File: src/rtl/muldiv_sequencer.sv
// muldiv_sequencer
//   Iterative RV32M multiply/divide unit for the Execute stage. A start in IDLE
//   latches conditioned (magnitude) operands, then runs 32 shift-add (MUL) or
//   32 restoring shift-subtract (DIV) steps, and presents the sign-corrected
//   result for one cycle in DONE. Divide-by-zero and signed overflow skip the
//   iterations and go straight to DONE.
//
// Ports
//   clk        : clock, rising edge
//   rst_n      : asynchronous active-low reset
//   FlushE     : Execute flush, aborts any operation (beats StartE)
//   StartE     : mul/div instruction present in Execute
//   MDOpE      : 0 MUL,1 MULH,2 MULHSU,3 MULHU,4 DIV,5 DIVU,6 REM,7 REMU
//   SrcAE      : rs1 operand
//   SrcBE      : rs2 operand
//   StallMD    : holds Fetch/Decode/Execute while high
//   MDValidE   : MDResultE valid this cycle (DONE only)
//   MDResultE  : result, zero outside DONE
module muldiv_sequencer #(
  parameter int word_width = 32
) (
  input  logic                  clk,
  input  logic                  rst_n,
  input  logic                  FlushE,
  input  logic                  StartE,
  input  logic [2:0]            MDOpE,
  input  logic [word_width-1:0] SrcAE,
  input  logic [word_width-1:0] SrcBE,
  output logic                  StallMD,
  output logic                  MDValidE,
  output logic [word_width-1:0] MDResultE
);

  localparam logic [1:0] IDLE = 2'd0;
  localparam logic [1:0] MUL  = 2'd1;
  localparam logic [1:0] DIV  = 2'd2;
  localparam logic [1:0] DONE = 2'd3;

  localparam logic [2:0] OP_MUL    = 3'd0;
  localparam logic [2:0] OP_MULH   = 3'd1;
  localparam logic [2:0] OP_MULHSU = 3'd2;
  localparam logic [2:0] OP_DIV    = 3'd4;
  localparam logic [2:0] OP_REM    = 3'd6;

  logic [1:0]  state;
  logic [5:0]  cnt;
  logic [2:0]  op_q;
  logic [31:0] a_q;      // multiplicand magnitude
  logic [31:0] b_q;      // divisor magnitude
  logic [63:0] prod;     // upper half accumulates, lower half shifts out the multiplier
  logic [31:0] quot;     // dividend shifts out the top as quotient bits shift in
  logic [32:0] rem;      // partial remainder
  logic        neg_q;    // negate product / quotient in DONE
  logic        neg_r;    // negate remainder in DONE (dividend sign)

  // ---------------------------------------------------------------------------
  // Operand conditioning at start
  // ---------------------------------------------------------------------------
  logic        a_signed, b_signed, a_neg, b_neg, is_div, div_zero, div_ovf, start;
  logic [31:0] a_mag, b_mag;

  // MUL's low word is sign-independent, so it is treated as unsigned.
  assign a_signed = (MDOpE == OP_MULH) || (MDOpE == OP_MULHSU) ||
                    (MDOpE == OP_DIV)  || (MDOpE == OP_REM);
  assign b_signed = (MDOpE == OP_MULH) || (MDOpE == OP_DIV) || (MDOpE == OP_REM);
  assign a_neg    = a_signed && SrcAE[31];
  assign b_neg    = b_signed && SrcBE[31];
  assign a_mag    = a_neg ? (32'd0 - SrcAE) : SrcAE;
  assign b_mag    = b_neg ? (32'd0 - SrcBE) : SrcBE;
  assign is_div   = MDOpE[2];
  assign div_zero = is_div && (SrcBE == 32'd0);
  assign div_ovf  = is_div && !MDOpE[0] &&
                    (SrcAE == 32'h8000_0000) && (SrcBE == 32'hFFFF_FFFF);
  assign start    = (state == IDLE) && StartE && !FlushE;

  // ---------------------------------------------------------------------------
  // Iteration datapath
  // ---------------------------------------------------------------------------
  logic [32:0] mul_sum;
  logic [63:0] prod_next;
  logic [33:0] div_shift;
  logic [32:0] div_diff;
  logic        div_ge;

  assign mul_sum   = {1'b0, prod[63:32]} + {1'b0, a_q};
  assign prod_next = prod[0] ? {mul_sum, prod[31:1]} : {1'b0, prod[63:1]};

  // The partial remainder stays below the divisor, so the shifted value fits
  // in 33 bits and the 33-bit difference is exact whenever div_ge holds.
  assign div_shift = {rem, quot[31]};
  assign div_ge    = div_shift >= {2'b00, b_q};
  assign div_diff  = div_shift[32:0] - {1'b0, b_q};

  // ---------------------------------------------------------------------------
  // State and registers
  // ---------------------------------------------------------------------------
  // NOTE: all state uses non-blocking assignments so every register samples
  // pre-edge values; the datapath registers are reset too so outputs and
  // internal state are fully defined straight out of reset.
  always_ff @(posedge clk or negedge rst_n) begin
    if (!rst_n) begin
      state <= IDLE;
      cnt   <= '0;
      op_q  <= '0;
      a_q   <= '0;
      b_q   <= '0;
      prod  <= '0;
      quot  <= '0;
      rem   <= '0;
      neg_q <= 1'b0;
      neg_r <= 1'b0;
    end else if (FlushE) begin
      state <= IDLE;
    end else begin
      case (state)
        IDLE: begin
          if (start) begin
            op_q <= MDOpE;
            cnt  <= '0;
            a_q  <= a_mag;
            b_q  <= b_mag;
            if (!is_div) begin
              prod  <= {32'd0, b_mag};
              neg_q <= a_neg ^ b_neg;
              neg_r <= 1'b0;
              state <= MUL;
            end else if (div_zero) begin
              quot  <= 32'hFFFF_FFFF;
              rem   <= {1'b0, SrcAE};
              neg_q <= 1'b0;
              neg_r <= 1'b0;
              state <= DONE;
            end else if (div_ovf) begin
              quot  <= 32'h8000_0000;
              rem   <= '0;
              neg_q <= 1'b0;
              neg_r <= 1'b0;
              state <= DONE;
            end else begin
              quot  <= a_mag;
              rem   <= '0;
              neg_q <= a_neg ^ b_neg;
              neg_r <= a_neg;
              state <= DIV;
            end
          end
        end
        MUL: begin
          prod <= prod_next;
          cnt  <= cnt + 6'd1;
          if (cnt == 6'd31) state <= DONE;
        end
        DIV: begin
          quot <= {quot[30:0], div_ge};
          rem  <= div_ge ? div_diff : div_shift[32:0];
          cnt  <= cnt + 6'd1;
          if (cnt == 6'd31) state <= DONE;
        end
        default: state <= IDLE;   // DONE ignores StartE: it belongs to the completing op
      endcase
    end
  end

  // ---------------------------------------------------------------------------
  // Outputs
  // ---------------------------------------------------------------------------
  logic [63:0] prod_s;
  logic [31:0] quot_s, rem_s;

  assign prod_s = neg_q ? (64'd0 - prod) : prod;
  assign quot_s = neg_q ? (32'd0 - quot) : quot;
  assign rem_s  = neg_r ? (32'd0 - rem[31:0]) : rem[31:0];

  assign StallMD  = start || (state == MUL) || (state == DIV);
  assign MDValidE = (state == DONE);

  // NOTE: defaulting the output first keeps this block free of inferred latches.
  always_comb begin
    MDResultE = '0;
    if (state == DONE) begin
      case (op_q)
        OP_MUL:             MDResultE = prod_s[31:0];
        3'd1, 3'd2, 3'd3:   MDResultE = prod_s[63:32];
        3'd4, 3'd5:         MDResultE = quot_s;
        default:            MDResultE = rem_s;
      endcase
    end
  end

endmodule

File: config.mk
export PLATFORM = asap7
export DESIGN_NAME = muldiv_sequencer
export DESIGN_NICKNAME = d
export VERILOG_FILES = /design/src/rtl/muldiv_sequencer.sv
export SDC_FILE = /design/constraint.sdc
export NUM_CORES = 1
export LEC_CHECK = 0
export BUFFER_PORTS_ARGS = -buffer_cell BUFx2_ASAP7_75t_R
export CORE_MARGIN = 1
export CORE_UTILIZATION = 40
export CORNER = TC
export DETAILED_ROUTE_END_ITERATION = 12
export MAX_ROUTING_LAYER = M5
export PLACE_DENSITY = 0.58
export SLEW_MARGIN = 20
export SYNTH_ARGS = -nofsm -noshare
export SYNTH_HDL_FRONTEND = slang
export SYNTH_SLANG_ARGS = --single-unit
File: constraint.sdc
# times in ps, capacitances in fF
create_clock -name clk -period 485 [get_ports clk]
set_input_delay 24.25 -clock clk [delete_from_list [all_inputs] [get_ports clk]]
set_output_delay 24.25 -clock clk [all_outputs]
set_load 1 [all_outputs]
# Word-level counts from Yosys, hierarchy flattened

Cells that the tools add are included.

Order comparisons: 1
Reduce and logical (&&, ||, !) cells: 31
Muxes and demuxes: 36
$add $sub $neg: 8
Equal/unequal tests: 20
Bitwise gates (word level): 2

Operators with widths:

| cell                                                                 | number |
|---|---|
| 32-bit 2-to-1 mux                                                    | 10 |
| 64-bit 2-to-1 mux                                                    | 4 |
| 64-bit case mux with 2 select lines                                  | 1 |
| 1-bit by 32-bit subtractor with 32-bit output (first input constant) | 4 |
| 33-bit 2-to-1 mux                                                    | 3 |
| 32-bit case mux with 3 select lines                                  | 1 |
| 33-bit case mux with 2 select lines                                  | 1 |
| 32-bit == test (second input constant)                               | 2 |
| 32-bit case mux with 2 select lines                                  | 1 |
| 1-bit by 64-bit subtractor with 64-bit output (first input constant) | 1 |
| 34-bit by 32-bit greater-or-equal comparator with 1-bit output       | 1 |
| 32-bit by 32-bit adder with 33-bit output                            | 1 |
| 33-bit by 32-bit subtractor with 33-bit output                       | 1 |
| 32-bit logical NOT                                                   | 1 |
| 3-bit == test (second input constant)                                | 4 |
| 6-bit case mux with 2 select lines                                   | 1 |
| 3-bit by 2-bit == test with 1-bit output (second input constant)     | 3 |
| 1-bit logical AND                                                    | 8 |
| 1-bit 2-to-1 mux                                                     | 8 |
| 2-bit 2-to-1 mux                                                     | 4 |
| 4-bit AND reduction                                                  | 2 |
| 1-bit logical OR                                                     | 7 |
| 6-bit by 1-bit adder with 6-bit output (second input constant)       | 1 |
| 3-bit by 1-bit == test with 1-bit output (second input constant)     | 2 |
| 18 further kinds                                                     | 26 |

Bits of input ports: 71
Output and inout bits: 34
Flip-flop bits (word level): 206
Word-level logic and storage cells: 108

# Longest topological paths before layout

Gate-level depths: netlist of the first run.

Depth after elaboration: 11
Gate-level depth with buffers: 13
Gate-level depth less buffers: 12

# Worst setup path after synthesis of the first run

OpenSTA, ideal clock, no wires.

Path type: input-to-reg
From: in SrcBE[3]
To: reg state[0]
Setup slack: 6.6 ps
Setup time: 18.8 ps
Buffers on the path: 1
Stages on the path: 11
Arrival: 459.6 ps
Required time: 466.2 ps
Path through: OR4x1 OR4x1 OR4x1 OR4x1 OR4x1 OR5x1 BUFx3 OA211x2 OAI21x1 AO21x1 AND2x2

Longest elaborated chain between the ends: 8
Elaborated cells between the ends (all ways): 10
Classes of those cells: eq/ne (1); mux (6); reduce/logical (3)

RTL lines:

| element                                | line | text |
|---|---|---|
| from (decl)                            | 28   | `input logic [word_width-1:0] SrcBE,` |
| 32-bit == test                         | 73   | `(SrcAE == 32'h8000_0000) && (SrcBE == 32'hFFFF_FFFF);` |
| 1-bit logical AND                      | 73   |  |
| 1-bit 2-to-1 mux                       | 133  | `end else if (div_ovf) begin` |
| 1-bit 2-to-1 mux (*)                   | 127  | `end else if (div_zero) begin` |
| 2-bit 2-to-1 mux (*)                   | 122  | `if (!is_div) begin` |
| 2-bit 2-to-1 mux (*)                   | 117  | `if (start) begin` |
| 2-bit case mux with 2 select lines (*) | 115  | `case (state)` |
| 2-bit 2-to-1 mux (*)                   | 112  | `end else if (FlushE) begin` |
| to (signal assigned)                   | 113  | `state <= IDLE;` |
| to (signal assigned)                   | 126  | `state <= MUL;` |
| to (signal assigned)                   | 132  | `state <= DONE;` |
| to (decl)                              | 45   | `logic [1:0] state;` |

Mark *: on every way between the ends. The rest lies on a longest branch, timed or not. The select of a mux whose other input is x is not followed.
A chain may end at the register's enable or synchronous reset.

# Worst setup path after layout of the first run

From: reg quot[0]
To: out MDResultE[23]

Longest elaborated chain between the ends: 4

RTL lines:

| element                                       | line | text |
|---|---|---|
| from (decl)                                   | 51   | `logic [31:0] quot;` |
| from (signal assigned)                        | 140  | `quot <= a_mag;` |
| from (signal assigned)                        | 154  | `quot <= {quot[30:0], div_ge};` |
| 1-bit by 32-bit subtractor with 32-bit output | 171  | `assign quot_s = neg_q ? (32'd0 - quot) : quot;` |
| 32-bit 2-to-1 mux                             | 171  |  |
| 32-bit case mux with 3 select lines           | 181  | `case (op_q)` |
| 32-bit 2-to-1 mux                             | 180  | `if (state == DONE) begin` |
| to (decl)                                     | 31   | `output logic [word_width-1:0] MDResultE` |

Every way passes these cells.

==> metrics.txt, run 1 <==
# TYPE chip_impl_metric gauge
chip_impl_metric{name="finalClockSkew",unit="ps"} 10.4
chip_impl_info{name="rsz0062_at_grt",value="yes"} 1
chip_impl_metric{name="finalWirelength",unit="um"} 10500
chip_impl_metric{name="totalPowerFinal",unit="mW"} 4.32
chip_impl_metric{name="synth.cell_area",unit="um^2"} 310
chip_impl_metric{name="power.share.clock",unit="%"} 11.0
chip_impl_info{name="crit_top_cell",value="AND5x1_ASAP7_75t_R"} 1
chip_impl_metric{name="start_util",unit="%"} 40.5
chip_impl_metric{name="detailedPlace.worstSlack",unit="ps"} 16.7
chip_impl_metric{name="max-clock-path-buffers",unit=""} 3
chip_impl_metric{name="io_buffers",unit=""} 104
chip_impl_metric{name="synth.yosys.seq_area_share",unit="%"} 25.2
chip_impl_metric{name="clock_tree.htree_level_count",unit=""} 1
chip_impl_metric{name="p_int",unit="mW"} 2.47
chip_impl_metric{name="pin_count",unit=""} 105
chip_impl_info{name="synth_ff_type",value="DFFASRHQNx1_ASAP7_75t_R"} 1
chip_impl_metric{name="wire_per_inst",unit="um"} 3.34
chip_impl_metric{name="period_minus_slack",unit="ps"} 545
chip_impl_metric{name="fillerInstances",unit=""} 3996
chip_impl_metric{name="async_set_or_reset_register_ratio_after_synthesis",unit="%"} 100
chip_impl_metric{name="postSynthCellCount",unit=""} 2415
chip_impl_metric{name="period_share",unit="%"} 112
chip_impl_metric{name="clock_sinks",unit=""} 206
chip_impl_metric{name="power.ir.vdd_worst",unit="uV"} 4990
chip_impl_metric{name="synthDominantCellAreaShare",unit="%"} 25.2
chip_impl_metric{name="yosysWarningCount",unit=""} 1
chip_impl_info{name="post-synth-top-count-cell",value="XNOR2x2_ASAP7_75t_R"} 1
chip_impl_metric{name="worstMarginPinSlew",unit="ps"} 248
chip_impl_metric{name="critPathArrivalTime",unit="ps"} 521
chip_impl_metric{name="power.static_leakage",unit="nW"} 280
chip_impl_metric{name="finalHoldViolCount",unit=""} 0
chip_impl_info{name="setup_crit_path_kind",value="flip-flop to output pin"} 1
chip_impl_metric{name="final_layout_size_suffix_gt1_share",unit="%"} 47.2
chip_impl_metric{name="globalRouteOverflowTotal",unit=""} 0
chip_impl_info{name="synth_top_cells_by_area",value="DFFASRHQNx1_ASAP7_75t_R (25%), XNOR2x2_ASAP7_75t_R (13%), OA21x2_ASAP7_75t_R (5.7%)"} 1
chip_impl_metric{name="route.detailed.vias_per_inst",unit=""} 8.63
chip_impl_metric{name="die_area",unit="um^2"} 891
chip_impl_info{name="critical_path.reg2reg.startpoint",value="b_q[26]"} 1
chip_impl_metric{name="track_usage",unit="%"} 17.7
chip_impl_info{name="violated_checks",value="negative setup slack"} 1
chip_impl_metric{name="timing.max_cap.violations",unit=""} 0
chip_impl_info{name="end_kind",value="output pin"} 1
chip_impl_metric{name="postSynthAreaPerCell",unit="um^2"} 0.129
chip_impl_metric{name="drt_drc_violations_left",unit=""} 0
chip_impl_info{name="top_cells_by_count_synth",value="XNOR2x2_ASAP7_75t_R (249), DFFASRHQNx1_ASAP7_75t_R (206), AND2x2_ASAP7_75t_R (201)"} 1
chip_impl_metric{name="routabilityCongestion",unit=""} 0.721
chip_impl_info{name="worstHoldPathType",value="primary input to asynchronous set/reset pin"} 1
chip_impl_metric{name="drt-initial-drc-count",unit=""} 888
chip_impl_metric{name="die_height",unit="um"} 29.9
chip_impl_metric{name="power.switching_fraction",unit="%"} 42.8
chip_impl_metric{name="cts.clk_slew.worst_paths",unit="ps"} 16
chip_impl_metric{name="postLayoutSetupSlackWorst",unit="ps"} -60.1
chip_impl_metric{name="fin_hold_ws",unit="ps"} 2.33
chip_impl_metric{name="finalNetCount",unit=""} 2947
chip_impl_info{name="tritoncts",value="done"} 1
chip_impl_metric{name="coreArea",unit="um^2"} 766
chip_impl_metric{name="setup_viol_count_final",unit=""} 26
chip_impl_metric{name="slew_headroom",unit="%"} 22.6
chip_impl_info{name="timing.critical_path.slowest_stage_cell",value="DFFASRHQNx1_ASAP7_75t_R"} 1
chip_impl_info{name="synth_top_area_cell",value="DFFASRHQNx1_ASAP7_75t_R"} 1
chip_impl_metric{name="timing.critical_path.required",unit="ps"} 461
chip_impl_metric{name="worstPathMaxFanout",unit=""} 3
chip_impl_metric{name="count_of_distinct_cell_types_in_the_synthesized_netlist",unit=""} 42
chip_impl_info{name="outcome",value="finished with violations"} 1
chip_impl_metric{name="grt_pass1_vias",unit=""} 22723
chip_impl_info{name="crit_path_cell_trace",value="AND5x1 -> AND5x1 -> AND5x1 -> AND3x1 -> AND3x1 -> BUFx3 -> AOI21x1 -> XNOR2x2 -> AO222x2 -> AO21x1 -> AND2x2 -> BUFx3"} 1
chip_impl_metric{name="grt_start_max_net_pins",unit=""} 99
chip_impl_metric{name="final-max-slew-violation-count",unit=""} 0
chip_impl_metric{name="finalSetupTns",unit="ps"} -955
chip_impl_info{name="rr_endpoint",value="rem[12]"} 1
chip_impl_metric{name="clkLatencyLatePin",unit="ps"} 90
chip_impl_metric{name="route.vias.total",unit=""} 27089
chip_impl_metric{name="syn_to_final_growth",unit="%"} 15.2
chip_impl_metric{name="power_switching",unit="mW"} 1.85
chip_impl_metric{name="power.density",unit="nW/um^2"} 12100
chip_impl_metric{name="fp-row-count",unit=""} 102
chip_impl_metric{name="estimated_wirelength_of_the_detail_placed_design",unit="um"} 8250
chip_impl_metric{name="drtAntennaViolNets",unit=""} 0
chip_impl_metric{name="power.sequential.fraction",unit="%"} 20.3
chip_impl_metric{name="drtPass1Iterations",unit=""} 6
chip_impl_metric{name="cts-buffers-inserted",unit=""} 16
chip_impl_metric{name="diodes",unit=""} 0
chip_impl_metric{name="worst-r2r-cell-count",unit=""} 10
chip_impl_info{name="cts_root_buffer",value="BUFx8_ASAP7_75t_R"} 1
chip_impl_metric{name="die_extent_in_x",unit="um"} 29.9
chip_impl_metric{name="clock.fmax",unit="MHz"} 1830
chip_impl_metric{name="synth_seq_cells",unit=""} 206
chip_impl_metric{name="critical-path-max-stage-delay",unit="ps"} 61
chip_impl_info{name="worst_setup_path_start_kind",value="flip-flop"} 1
chip_impl_metric{name="worst-r2r-setup-slack",unit="ps"} 16
chip_impl_metric{name="combinationalPowerShare",unit="%"} 68.7
chip_impl_metric{name="grt_pass1_wl",unit="um"} 14700
[cells by family (layout without fill, tap and decap cells)]
kind of cell	Yosys count	in the layout	synth area share, %
adders and majority gates	51	51	2.20
other	1	206	0.0141
xor gates and xnor gates	305	305	15.8
DFF	206	206	25.2
AOI/OAI and AO/OA	754	754	28.1
and+or+nand+nor	766	766	22.5
buffers and inverters	332	596	6.34
[area by class of cell]
type                       instances  area, um^2  area share (%)
clock buffer                      20        5.57            1.56
tie                              206        9.01            2.52
timing repair buffer             411        34.8            9.73
inverter                         157        6.87            1.92
multi-input combinational       1876         215            60.0
sequential                       206        78.1            21.8
tap                              256        7.46            2.09
clock inverter                     8        1.21           0.338
[worst max-delay path: cells and delay by family, from the launching register on]
kind | cells | cell delay, ps
flops | 1 | 61
compound gates | 3 | 80
buf+inv | 2 | 43
xor+xnor | 1 | 30
simple gates | 6 | 220
[routing by layer]
| metal | wire length (um) | track usage, % | vias up |
|---|---|---|---|
| M7 | 0 | - | - |
| M6 | 0 | - | 0 |
| M5 | 476 | 3.70 | 0 |
| M4 | 1120 | 2.92 | 256 |
| M3 | 5230 | 28.7 | 2130 |
| M2 | 3660 | 30.7 | 15358 |
| M1 | - | - | 9345 |
[metrics by stage]
step           util, %  instances  cell area, um^2
2_1_floorplan        -       2620              319
3_3_place_gp      43.9       2960              336
3_5_place_dp      43.9       2960              336
4_1_cts           46.4       3121              355
5_1_grt           46.7       3140              358
6_report          46.7       3140              358
[repair_timing]
| action | in CTS | in global routing |
|---|---|---|
| setup buffers | 37 | 20 |
| setup endpoints to repair | 30 | 31 |
| hold buffers | 96 | 1 |
| pin swaps | 56 | 31 |
| endpoints found under the hold margin | 177 | 1 |
[power groups by stage]
stage	logic, mW	clock network (mW)	registers [mW]
global placement	2.85	0	0.888
finish	2.97	0.474	0.878
detailed placement	2.85	0	0.889
floorplan	2.44	0	0.799
CTS	2.92	0.476	0.878
global route	3.06	0.492	0.888
[worst max-delay path by stage]
stage                     cells after the start            end     start
after floorplan                              11       state[0]  SrcBE[3]
after global placement                       11       quot[16]  SrcBE[2]
after detailed placement                     11       quot[16]  SrcBE[2]
after CTS                                    11  MDResultE[29]   quot[0]
after global routing                         11  MDResultE[29]   quot[0]
final                                        12  MDResultE[23]   quot[0]
[flip-flops by register name (all words and copies together), names as in the netlist]
name	flops
state	2
prod	64
quot	32
b_q	32
op_q	3
neg_r	1
cnt	6
neg_q	1
a_q	32
rem	33
[cell usage in the layout, fill, tap and decap left out, types with 20 or more instances in the layout]
cell / netlist / layout
NAND2x1_ASAP7_75t_R: 121 / 121
AO21x1_ASAP7_75t_R: 174 / 172
TIEHIx1_ASAP7_75t_R: 1 / 206
XOR2x2_ASAP7_75t_R: 56 / 56
OA211x2_ASAP7_75t_R: 69 / 69
MAJx2_ASAP7_75t_R: 49 / 49
AND2x2_ASAP7_75t_R: 201 / 196
AO221x1_ASAP7_75t_R: 55 / 55
AO32x1_ASAP7_75t_R: 49 / 49
OAI21x1_ASAP7_75t_R: 86 / 86
NOR2x1_ASAP7_75t_R: 45 / 45
OR3x1_ASAP7_75t_R: 105 / 105
OR2x2_ASAP7_75t_R: 56 / 56
AND3x1_ASAP7_75t_R: 107 / 99
DFFASRHQNx1_ASAP7_75t_R: 206 / 206
AND4x1_ASAP7_75t_R: 66 / 65
OA21x2_ASAP7_75t_R: 174 / 174
BUFx3_ASAP7_75t_R: 2 / 216
INVx1_ASAP7_75t_R: 157 / 157
BUFx6f_ASAP7_75t_R: 0 / 20
AOI21x1_ASAP7_75t_R: 58 / 58
XNOR2x2_ASAP7_75t_R: 249 / 249
OR4x1_ASAP7_75t_R: 29 / 29
BUFx2_ASAP7_75t_R: 172 / 173
Note: power is estimated with default switching activity, not from simulation.
==> run 2, diff against run 1 <==
- CORE_ASPECT_RATIO: not set -> 1.75
==> metrics.txt, run 2 (synthesis gave the netlist of run 1 again) <==
# TYPE chip_impl_metric gauge
chip_impl_metric{name="setup_viol_count_final",unit=""} 29
chip_impl_metric{name="critPathArrivalTime",unit="ps"} 512
chip_impl_info{name="worstHoldPathType",value="primary input to flip-flop"} 1
chip_impl_info{name="setup_crit_path_kind",value="flip-flop to output pin"} 1
chip_impl_metric{name="die_height",unit="um"} 38.9
chip_impl_info{name="end_kind",value="output pin"} 1
chip_impl_metric{name="layoutNonFillerInstCount",unit=""} 3177
chip_impl_metric{name="totalPowerFinal",unit="mW"} 4.27
chip_impl_metric{name="final_layout_size_suffix_gt1_share",unit="%"} 47.8
chip_impl_info{name="reg.largest.list",value="prod (64), rem (33)"} 1
chip_impl_info{name="worst_hold_startpoint",value="SrcBE[16]"} 1
chip_impl_metric{name="final-max-slew-violation-count",unit=""} 0
chip_impl_metric{name="syn_to_final_growth",unit="%"} 16.2
chip_impl_metric{name="post-place-cells",unit=""} 3000
chip_impl_metric{name="drt-m2-wl",unit="um"} 3250
chip_impl_metric{name="drtPass1Iterations",unit=""} 4
chip_impl_info{name="tritoncts",value="done"} 1
chip_impl_metric{name="cts.clk_slew.worst_paths",unit="ps"} 18
chip_impl_metric{name="start_util",unit="%"} 40.2
chip_impl_metric{name="grt.m4_usage",unit="%"} 1.40
chip_impl_info{name="most_frequent_cells_in_the_layout",value="XNOR2x2_ASAP7_75t_R (249), BUFx3_ASAP7_75t_R (243), DFFASRHQNx1_ASAP7_75t_R (206), TIEHIx1_ASAP7_75t_R (206), AND2x2_ASAP7_75t_R (194)"} 1
chip_impl_metric{name="m4WireLength",unit="um"} 722
chip_impl_metric{name="finalWirelength",unit="um"} 10200
chip_impl_metric{name="grt_pass1_vias",unit=""} 23175
chip_impl_info{name="rsz0062_at_grt",value="yes"} 1
chip_impl_metric{name="timing.max_cap.violations",unit=""} 0
chip_impl_metric{name="estimated_wirelength_of_the_detail_placed_design",unit="um"} 8260
chip_impl_metric{name="globalRouteOverflowTotal",unit=""} 0
chip_impl_metric{name="final_design_area_no_fill",unit="um^2"} 361
chip_impl_metric{name="route.vias.total",unit=""} 26054
chip_impl_metric{name="m3_usage",unit="%"} 31.1
chip_impl_metric{name="track_usage",unit="%"} 17.1
chip_impl_metric{name="io_buffers",unit=""} 104
chip_impl_metric{name="route.detailed.vias_per_inst",unit=""} 8.20
chip_impl_metric{name="hold_path_cells",unit=""} 4
chip_impl_metric{name="wl_m3",unit="um"} 5690
chip_impl_metric{name="detailedPlace.worstSlack",unit="ps"} -0.337
chip_impl_metric{name="period_minus_slack",unit="ps"} 536
chip_impl_metric{name="max-clock-path-buffers",unit=""} 3
chip_impl_metric{name="postLayoutSetupSlackWorst",unit="ps"} -50.8
chip_impl_info{name="outcome",value="finished with violations"} 1
chip_impl_metric{name="drtAntennaViolNets",unit=""} 0
chip_impl_info{name="worst_setup_path_start_kind",value="flip-flop"} 1
chip_impl_metric{name="grt_pass1_wl",unit="um"} 14400
chip_impl_metric{name="clock.fmax",unit="MHz"} 1870
chip_impl_metric{name="power.density",unit="nW/um^2"} 11800
chip_impl_metric{name="period_share",unit="%"} 110
chip_impl_metric{name="slew_headroom",unit="%"} 18.2
chip_impl_info{name="layout.cells.most_common",value="XNOR2x2_ASAP7_75t_R"} 1
chip_impl_metric{name="pin_count",unit=""} 105
chip_impl_metric{name="worst-r2r-setup-slack",unit="ps"} 8
chip_impl_metric{name="grt_start_max_net_pins",unit=""} 76
chip_impl_metric{name="drt_drc_violations_left",unit=""} 0
chip_impl_metric{name="coreArea",unit="um^2"} 771
chip_impl_metric{name="finalNetCount",unit=""} 2970
chip_impl_info{name="min_to",value="b_q[16]"} 1
chip_impl_info{name="cp-startpoint",value="prod[2]"} 1
chip_impl_info{name="rr_endpoint",value="rem[29]"} 1
chip_impl_metric{name="finalSetupTns",unit="ps"} -891
chip_impl_info{name="critical_path.reg2reg.startpoint",value="b_q[1]"} 1
chip_impl_metric{name="routabilityCongestion",unit=""} 0.667
chip_impl_info{name="largest-register",value="prod"} 1
chip_impl_metric{name="diodes",unit=""} 0
chip_impl_metric{name="clock_sinks",unit=""} 206
chip_impl_metric{name="wire_per_inst",unit="um"} 3.20
chip_impl_metric{name="die_area",unit="um^2"} 896
chip_impl_metric{name="die_extent_in_x",unit="um"} 23.1
chip_impl_metric{name="drt-initial-drc-count",unit=""} 610
chip_impl_metric{name="clock_tree.htree_level_count",unit=""} 1
chip_impl_metric{name="worstMarginPinSlew",unit="ps"} 262
chip_impl_metric{name="grt_util_m2",unit="%"} 26.1
chip_impl_metric{name="timing.critical_path.required",unit="ps"} 461
chip_impl_metric{name="clkLatencyLatePin",unit="ps"} 85
chip_impl_metric{name="finalClockSkew",unit="ps"} 8.62
chip_impl_metric{name="fp-row-count",unit=""} 136
chip_impl_info{name="cts_root_buffer",value="BUFx8_ASAP7_75t_R"} 1
chip_impl_metric{name="finalHoldViolCount",unit=""} 0
chip_impl_metric{name="detailed_place.area",unit="um^2"} 339
chip_impl_metric{name="power.static_leakage",unit="nW"} 284
chip_impl_metric{name="worst-r2r-cell-count",unit=""} 12
chip_impl_metric{name="cts-buffers-inserted",unit=""} 14
chip_impl_metric{name="number_of_flip_flops_under_the_largest_register_name",unit=""} 64
chip_impl_metric{name="worstPathMaxFanout",unit=""} 4
chip_impl_info{name="violated_checks",value="negative setup slack"} 1
chip_impl_info{name="busiest_layer",value="M3"} 1
chip_impl_metric{name="power.ir.vdd_worst",unit="uV"} 4150
## run 2: routing by layer
layer / share of wire [%] / vias up
M7: 0 / -
M5: 5.0 / 0
M2: 32 / 14906
M1: - / 9389
M6: 0 / 0
M4: 7.1 / 174
M3: 56 / 1585
## run 2: final cells by class
cell class	instances	area [um^2]
clock buffers	19	4.93
clock inverters	5	0.408
fillers	4106	411
inverters	157	6.87
multi-input cells	1876	216
flip-flops and latches	206	78.1
well taps	272	7.93
tie cells	206	9.01
repair buffers	436	37.4
## run 2: worst max path at each step
stage	endpoint	cells after the start	slack (ps)
final	MDResultE[16]	11	-51
after global routing	MDResultE[30]	12	-62
after CTS	MDResultE[23]	12	-55
after detailed placement	MDResultE[29]	11	-0.3
after global placement	MDResultE[29]	11	-3
after floorplan	state[0]	11	7
## run 2: critical path, cell delays in order (launching register included)
cell,delay (ps)
DFFASRHQNx1_ASAP7_75t_R,64
AND5x2_ASAP7_75t_R,50
AND5x2_ASAP7_75t_R,41
AND5x2_ASAP7_75t_R,40
AO21x1_ASAP7_75t_R,26
BUFx3_ASAP7_75t_R,27
OA21x2_ASAP7_75t_R,25
OA21x2_ASAP7_75t_R,26
XNOR2x2_ASAP7_75t_R,38
AO222x2_ASAP7_75t_R,39
OA21x2_ASAP7_75t_R,27
BUFx3_ASAP7_75t_R,19
## run 2: what timing repair did
item,in CTS,in global routing
setup buffers,31,30
hold buffers,93,1
pin swaps,59,28
endpoints found under the setup margin,31,31
hold endpoints to repair,158,1
## run 2: per-stage QoR
step	utilization, %	hold WS, ps
global route	46.8	0.122
finish	46.8	2.11
floorplan	-	3.09
CTS	46.3	0.285
global placement	43.9	34.2
detailed placement	43.9	28.6
## run 2: power breakdown
part           switching [mW]  internal, mW  total, mW
combinational            1.38          1.61       2.99
clock                   0.201         0.217      0.417
sequential              0.219         0.648      0.866
total                    1.80          2.47       4.27
==> run 3, diff against run 2 <==
- PLACE_DENSITY: 0.58 -> 0.56
- clock period: 485 -> 550 ps (I/O delays scaled with it)
==> metrics.txt, run 3 (synthesis gave the netlist of run 1 again) <==
# TYPE chip_impl_metric gauge
chip_impl_metric{name="final-max-slew-violation-count",unit=""} 0
chip_impl_metric{name="critPathArrivalTime",unit="ps"} 518
chip_impl_metric{name="track_usage",unit="%"} 16.9
chip_impl_metric{name="grt_pass1_wl",unit="um"} 14200
chip_impl_metric{name="wire_per_inst",unit="um"} 3.27
chip_impl_metric{name="final_layout_size_suffix_gt1_share",unit="%"} 45.7
chip_impl_metric{name="die_extent_in_x",unit="um"} 23.1
chip_impl_info{name="timing.critical_path.slowest_stage_cell",value="DFFASRHQNx1_ASAP7_75t_R"} 1
chip_impl_metric{name="max-clock-path-buffers",unit=""} 3
chip_impl_metric{name="coreArea",unit="um^2"} 771
chip_impl_info{name="crit_path_cell_trace",value="AND4x1 -> AND3x1 -> AND4x1 -> AND5x2 -> AND3x4 -> AO21x1 -> XNOR2x2 -> AO222x2 -> AO21x1 -> AND2x2 -> BUFx3"} 1
chip_impl_metric{name="final_design_area_no_fill",unit="um^2"} 350
chip_impl_metric{name="number_of_flip_flops_under_the_largest_register_name",unit=""} 64
chip_impl_metric{name="cts-buffers-inserted",unit=""} 14
chip_impl_metric{name="power.ir.vdd_worst",unit="uV"} 2800
chip_impl_metric{name="fin_hold_ws",unit="ps"} 2.30
chip_impl_info{name="worstHoldPathType",value="primary input to flip-flop"} 1
chip_impl_metric{name="clkLatencyLatePin",unit="ps"} 86
chip_impl_metric{name="clock_sinks",unit=""} 206
chip_impl_metric{name="globalRouteOverflowTotal",unit=""} 0
chip_impl_info{name="worst_setup_path_start_kind",value="flip-flop"} 1
chip_impl_metric{name="period_minus_slack",unit="ps"} 545
chip_impl_metric{name="finalNetCount",unit=""} 2857
chip_impl_info{name="setup_crit_path_kind",value="flip-flop to output pin"} 1
chip_impl_metric{name="drtPass1Iterations",unit=""} 4
chip_impl_info{name="end_kind",value="output pin"} 1
chip_impl_metric{name="worstMarginPinSlew",unit="ps"} 241
chip_impl_metric{name="io_buffers",unit=""} 104
chip_impl_info{name="rsz0062_at_grt",value="yes"} 1
chip_impl_info{name="reg.largest.list",value="prod (64), rem (33)"} 1
chip_impl_metric{name="period_share",unit="%"} 99.2
chip_impl_metric{name="postLayoutSetupSlackWorst",unit="ps"} 4.63
chip_impl_metric{name="finalClockSkew",unit="ps"} 8.76
chip_impl_metric{name="detailed_place.area",unit="um^2"} 329
chip_impl_metric{name="critical-path-max-stage-delay",unit="ps"} 68
chip_impl_metric{name="detailedPlace.worstSlack",unit="ps"} -1.59
chip_impl_metric{name="route.vias.total",unit=""} 25725
chip_impl_metric{name="worstPathMaxFanout",unit=""} 4
chip_impl_metric{name="critical_path.n_buffers_inverters",unit=""} 1
chip_impl_metric{name="drt-initial-drc-count",unit=""} 570
chip_impl_metric{name="timing.critical_path.required",unit="ps"} 523
chip_impl_metric{name="die_height",unit="um"} 38.9
chip_impl_metric{name="grt_pass1_vias",unit=""} 22591
chip_impl_metric{name="fp-row-count",unit=""} 136
chip_impl_metric{name="clock_tree.htree_level_count",unit=""} 1
chip_impl_metric{name="setup_viol_count_final",unit=""} 0
chip_impl_metric{name="power.density",unit="nW/um^2"} 10400
chip_impl_info{name="path_delay_family",value="simple AND/OR/NAND/NOR gates"} 1
chip_impl_metric{name="power.static_leakage",unit="nW"} 266
chip_impl_metric{name="clock.fmax",unit="MHz"} 1830
chip_impl_metric{name="syn_to_final_growth",unit="%"} 12.8
chip_impl_info{name="outcome",value="finished clean"} 1
chip_impl_metric{name="start_util",unit="%"} 40.2
chip_impl_metric{name="diodes",unit=""} 0
chip_impl_metric{name="estimated_wirelength_of_the_detail_placed_design",unit="um"} 8020
chip_impl_metric{name="totalPowerFinal",unit="mW"} 3.66
chip_impl_info{name="layout.cells.most_common",value="XNOR2x2_ASAP7_75t_R"} 1
chip_impl_metric{name="finalSetupTns",unit="ps"} 0
chip_impl_metric{name="route.detailed.vias_per_inst",unit=""} 8.40
chip_impl_info{name="tritoncts",value="done"} 1
chip_impl_metric{name="pin_count",unit=""} 105
chip_impl_metric{name="drt_drc_violations_left",unit=""} 0
chip_impl_metric{name="routabilityCongestion",unit=""} 0.664
chip_impl_metric{name="die_area",unit="um^2"} 896
chip_impl_metric{name="cts.clk_slew.worst_paths",unit="ps"} 20
chip_impl_metric{name="finalHoldViolCount",unit=""} 0
chip_impl_metric{name="slew_headroom",unit="%"} 24.7
chip_impl_metric{name="drtAntennaViolNets",unit=""} 0
chip_impl_metric{name="finalWirelength",unit="um"} 10000
chip_impl_metric{name="timing.max_cap.violations",unit=""} 0
chip_impl_info{name="cts_root_buffer",value="BUFx8_ASAP7_75t_R"} 1
chip_impl_info{name="most_frequent_cells_in_the_layout",value="XNOR2x2_ASAP7_75t_R (249), DFFASRHQNx1_ASAP7_75t_R (206), TIEHIx1_ASAP7_75t_R (206), AND2x2_ASAP7_75t_R (200), BUFx2_ASAP7_75t_R (179)"} 1
chip_impl_info{name="largest-register",value="prod"} 1
chip_impl_metric{name="grt_start_max_net_pins",unit=""} 112
## run 3: cell types whose count changed in the layout (fill, tap and decap cells not counted), moves of 3 or more
cell / delta
AND2x2_ASAP7_75t_R: +6
AND2x4_ASAP7_75t_R: -6
AND3x1_ASAP7_75t_R: +5
AND3x2_ASAP7_75t_R: -3
AO21x1_ASAP7_75t_R: -4
AO21x2_ASAP7_75t_R: +4
BUFx2_ASAP7_75t_R: +11
BUFx3_ASAP7_75t_R: -115
BUFx6f_ASAP7_75t_R: -11
INVx3_ASAP7_75t_R: -3
## run 3: per-stage QoR
step	cells	util, %
detailed placement	2896	42.7
CTS	3033	44.9
global placement	2894	42.7
floorplan	2620	-
finish	3062	45.4
global route	3062	45.4
## run 3: power breakdown
part | internal, mW | total (mW) | switching (mW)
Clock | 0.194 | 0.369 | 0.175
Combinational | 1.34 | 2.48 | 1.15
Sequential | 0.571 | 0.807 | 0.236
## run 3: worst register-to-register path: stages (launching register included)
cell	delay [ps]
DFFASRHQNx1_ASAP7_75t_R	66
BUFx3_ASAP7_75t_R	25
BUFx3_ASAP7_75t_R	25
FAx1_ASAP7_75t_R	38
MAJx2_ASAP7_75t_R	34
OA211x2_ASAP7_75t_R	34
OA21x2_ASAP7_75t_R	32
OAI21x1_ASAP7_75t_R	24
OAI21x1_ASAP7_75t_R	39
NOR2x1_ASAP7_75t_R	42
BUFx3_ASAP7_75t_R	47
OR3x1_ASAP7_75t_R	37
AO32x1_ASAP7_75t_R	32
OA21x2_ASAP7_75t_R	24
## run 3: routing by layer
layer,track usage [%],share of wire [%],up-vias,wire length (um)
M7,-,0,-,0
M6,-,0,0,0
M5,3.88,4.5,0,449
M4,1.24,6.8,185,678
M3,30.6,56,1551,5570
M2,26.3,33,14828,3320
M1,-,-,9161,-
## run 3: path summary, 6_finish.rpt
| path | slack (ps) | cells after the start | startpoint | endpoint |
|---|---|---|---|---|
| worst max-delay path | 5 | 11 | prod[23] | MDResultE[31] |
| worst min-delay path | 2 | 4 | SrcAE[24] | rem[24] |
| worst max register to register | 41 | 13 | rem[0] | rem[15] |
| worst min register to register | 58 | 1 | cnt[3] | cnt[3] |
| max in group asynchronous | 409 | 7 | rst_n | a_q[8] |
| min in group asynchronous | 3 | 5 | rst_n | rem[14] |
## run 3: layout make-up
type | instances | area [um^2]
sequential | 206 | 78.1
tie | 206 | 9.01
clock inverter | 2 | 0.408
fill | 4127 | 421
inverter | 157 | 6.87
multi-input combinational | 1876 | 215
tap | 272 | 7.93
timing repair buffer | 323 | 27.4
clock buffer | 20 | 5.07
## run 3: what timing repair did
action	4_1_cts	5_1_grt
hold endpoints to repair	137	0
hold buffers	83	0
setup buffers	32	27
endpoints found under the setup margin	20	16
pin swaps	25	19
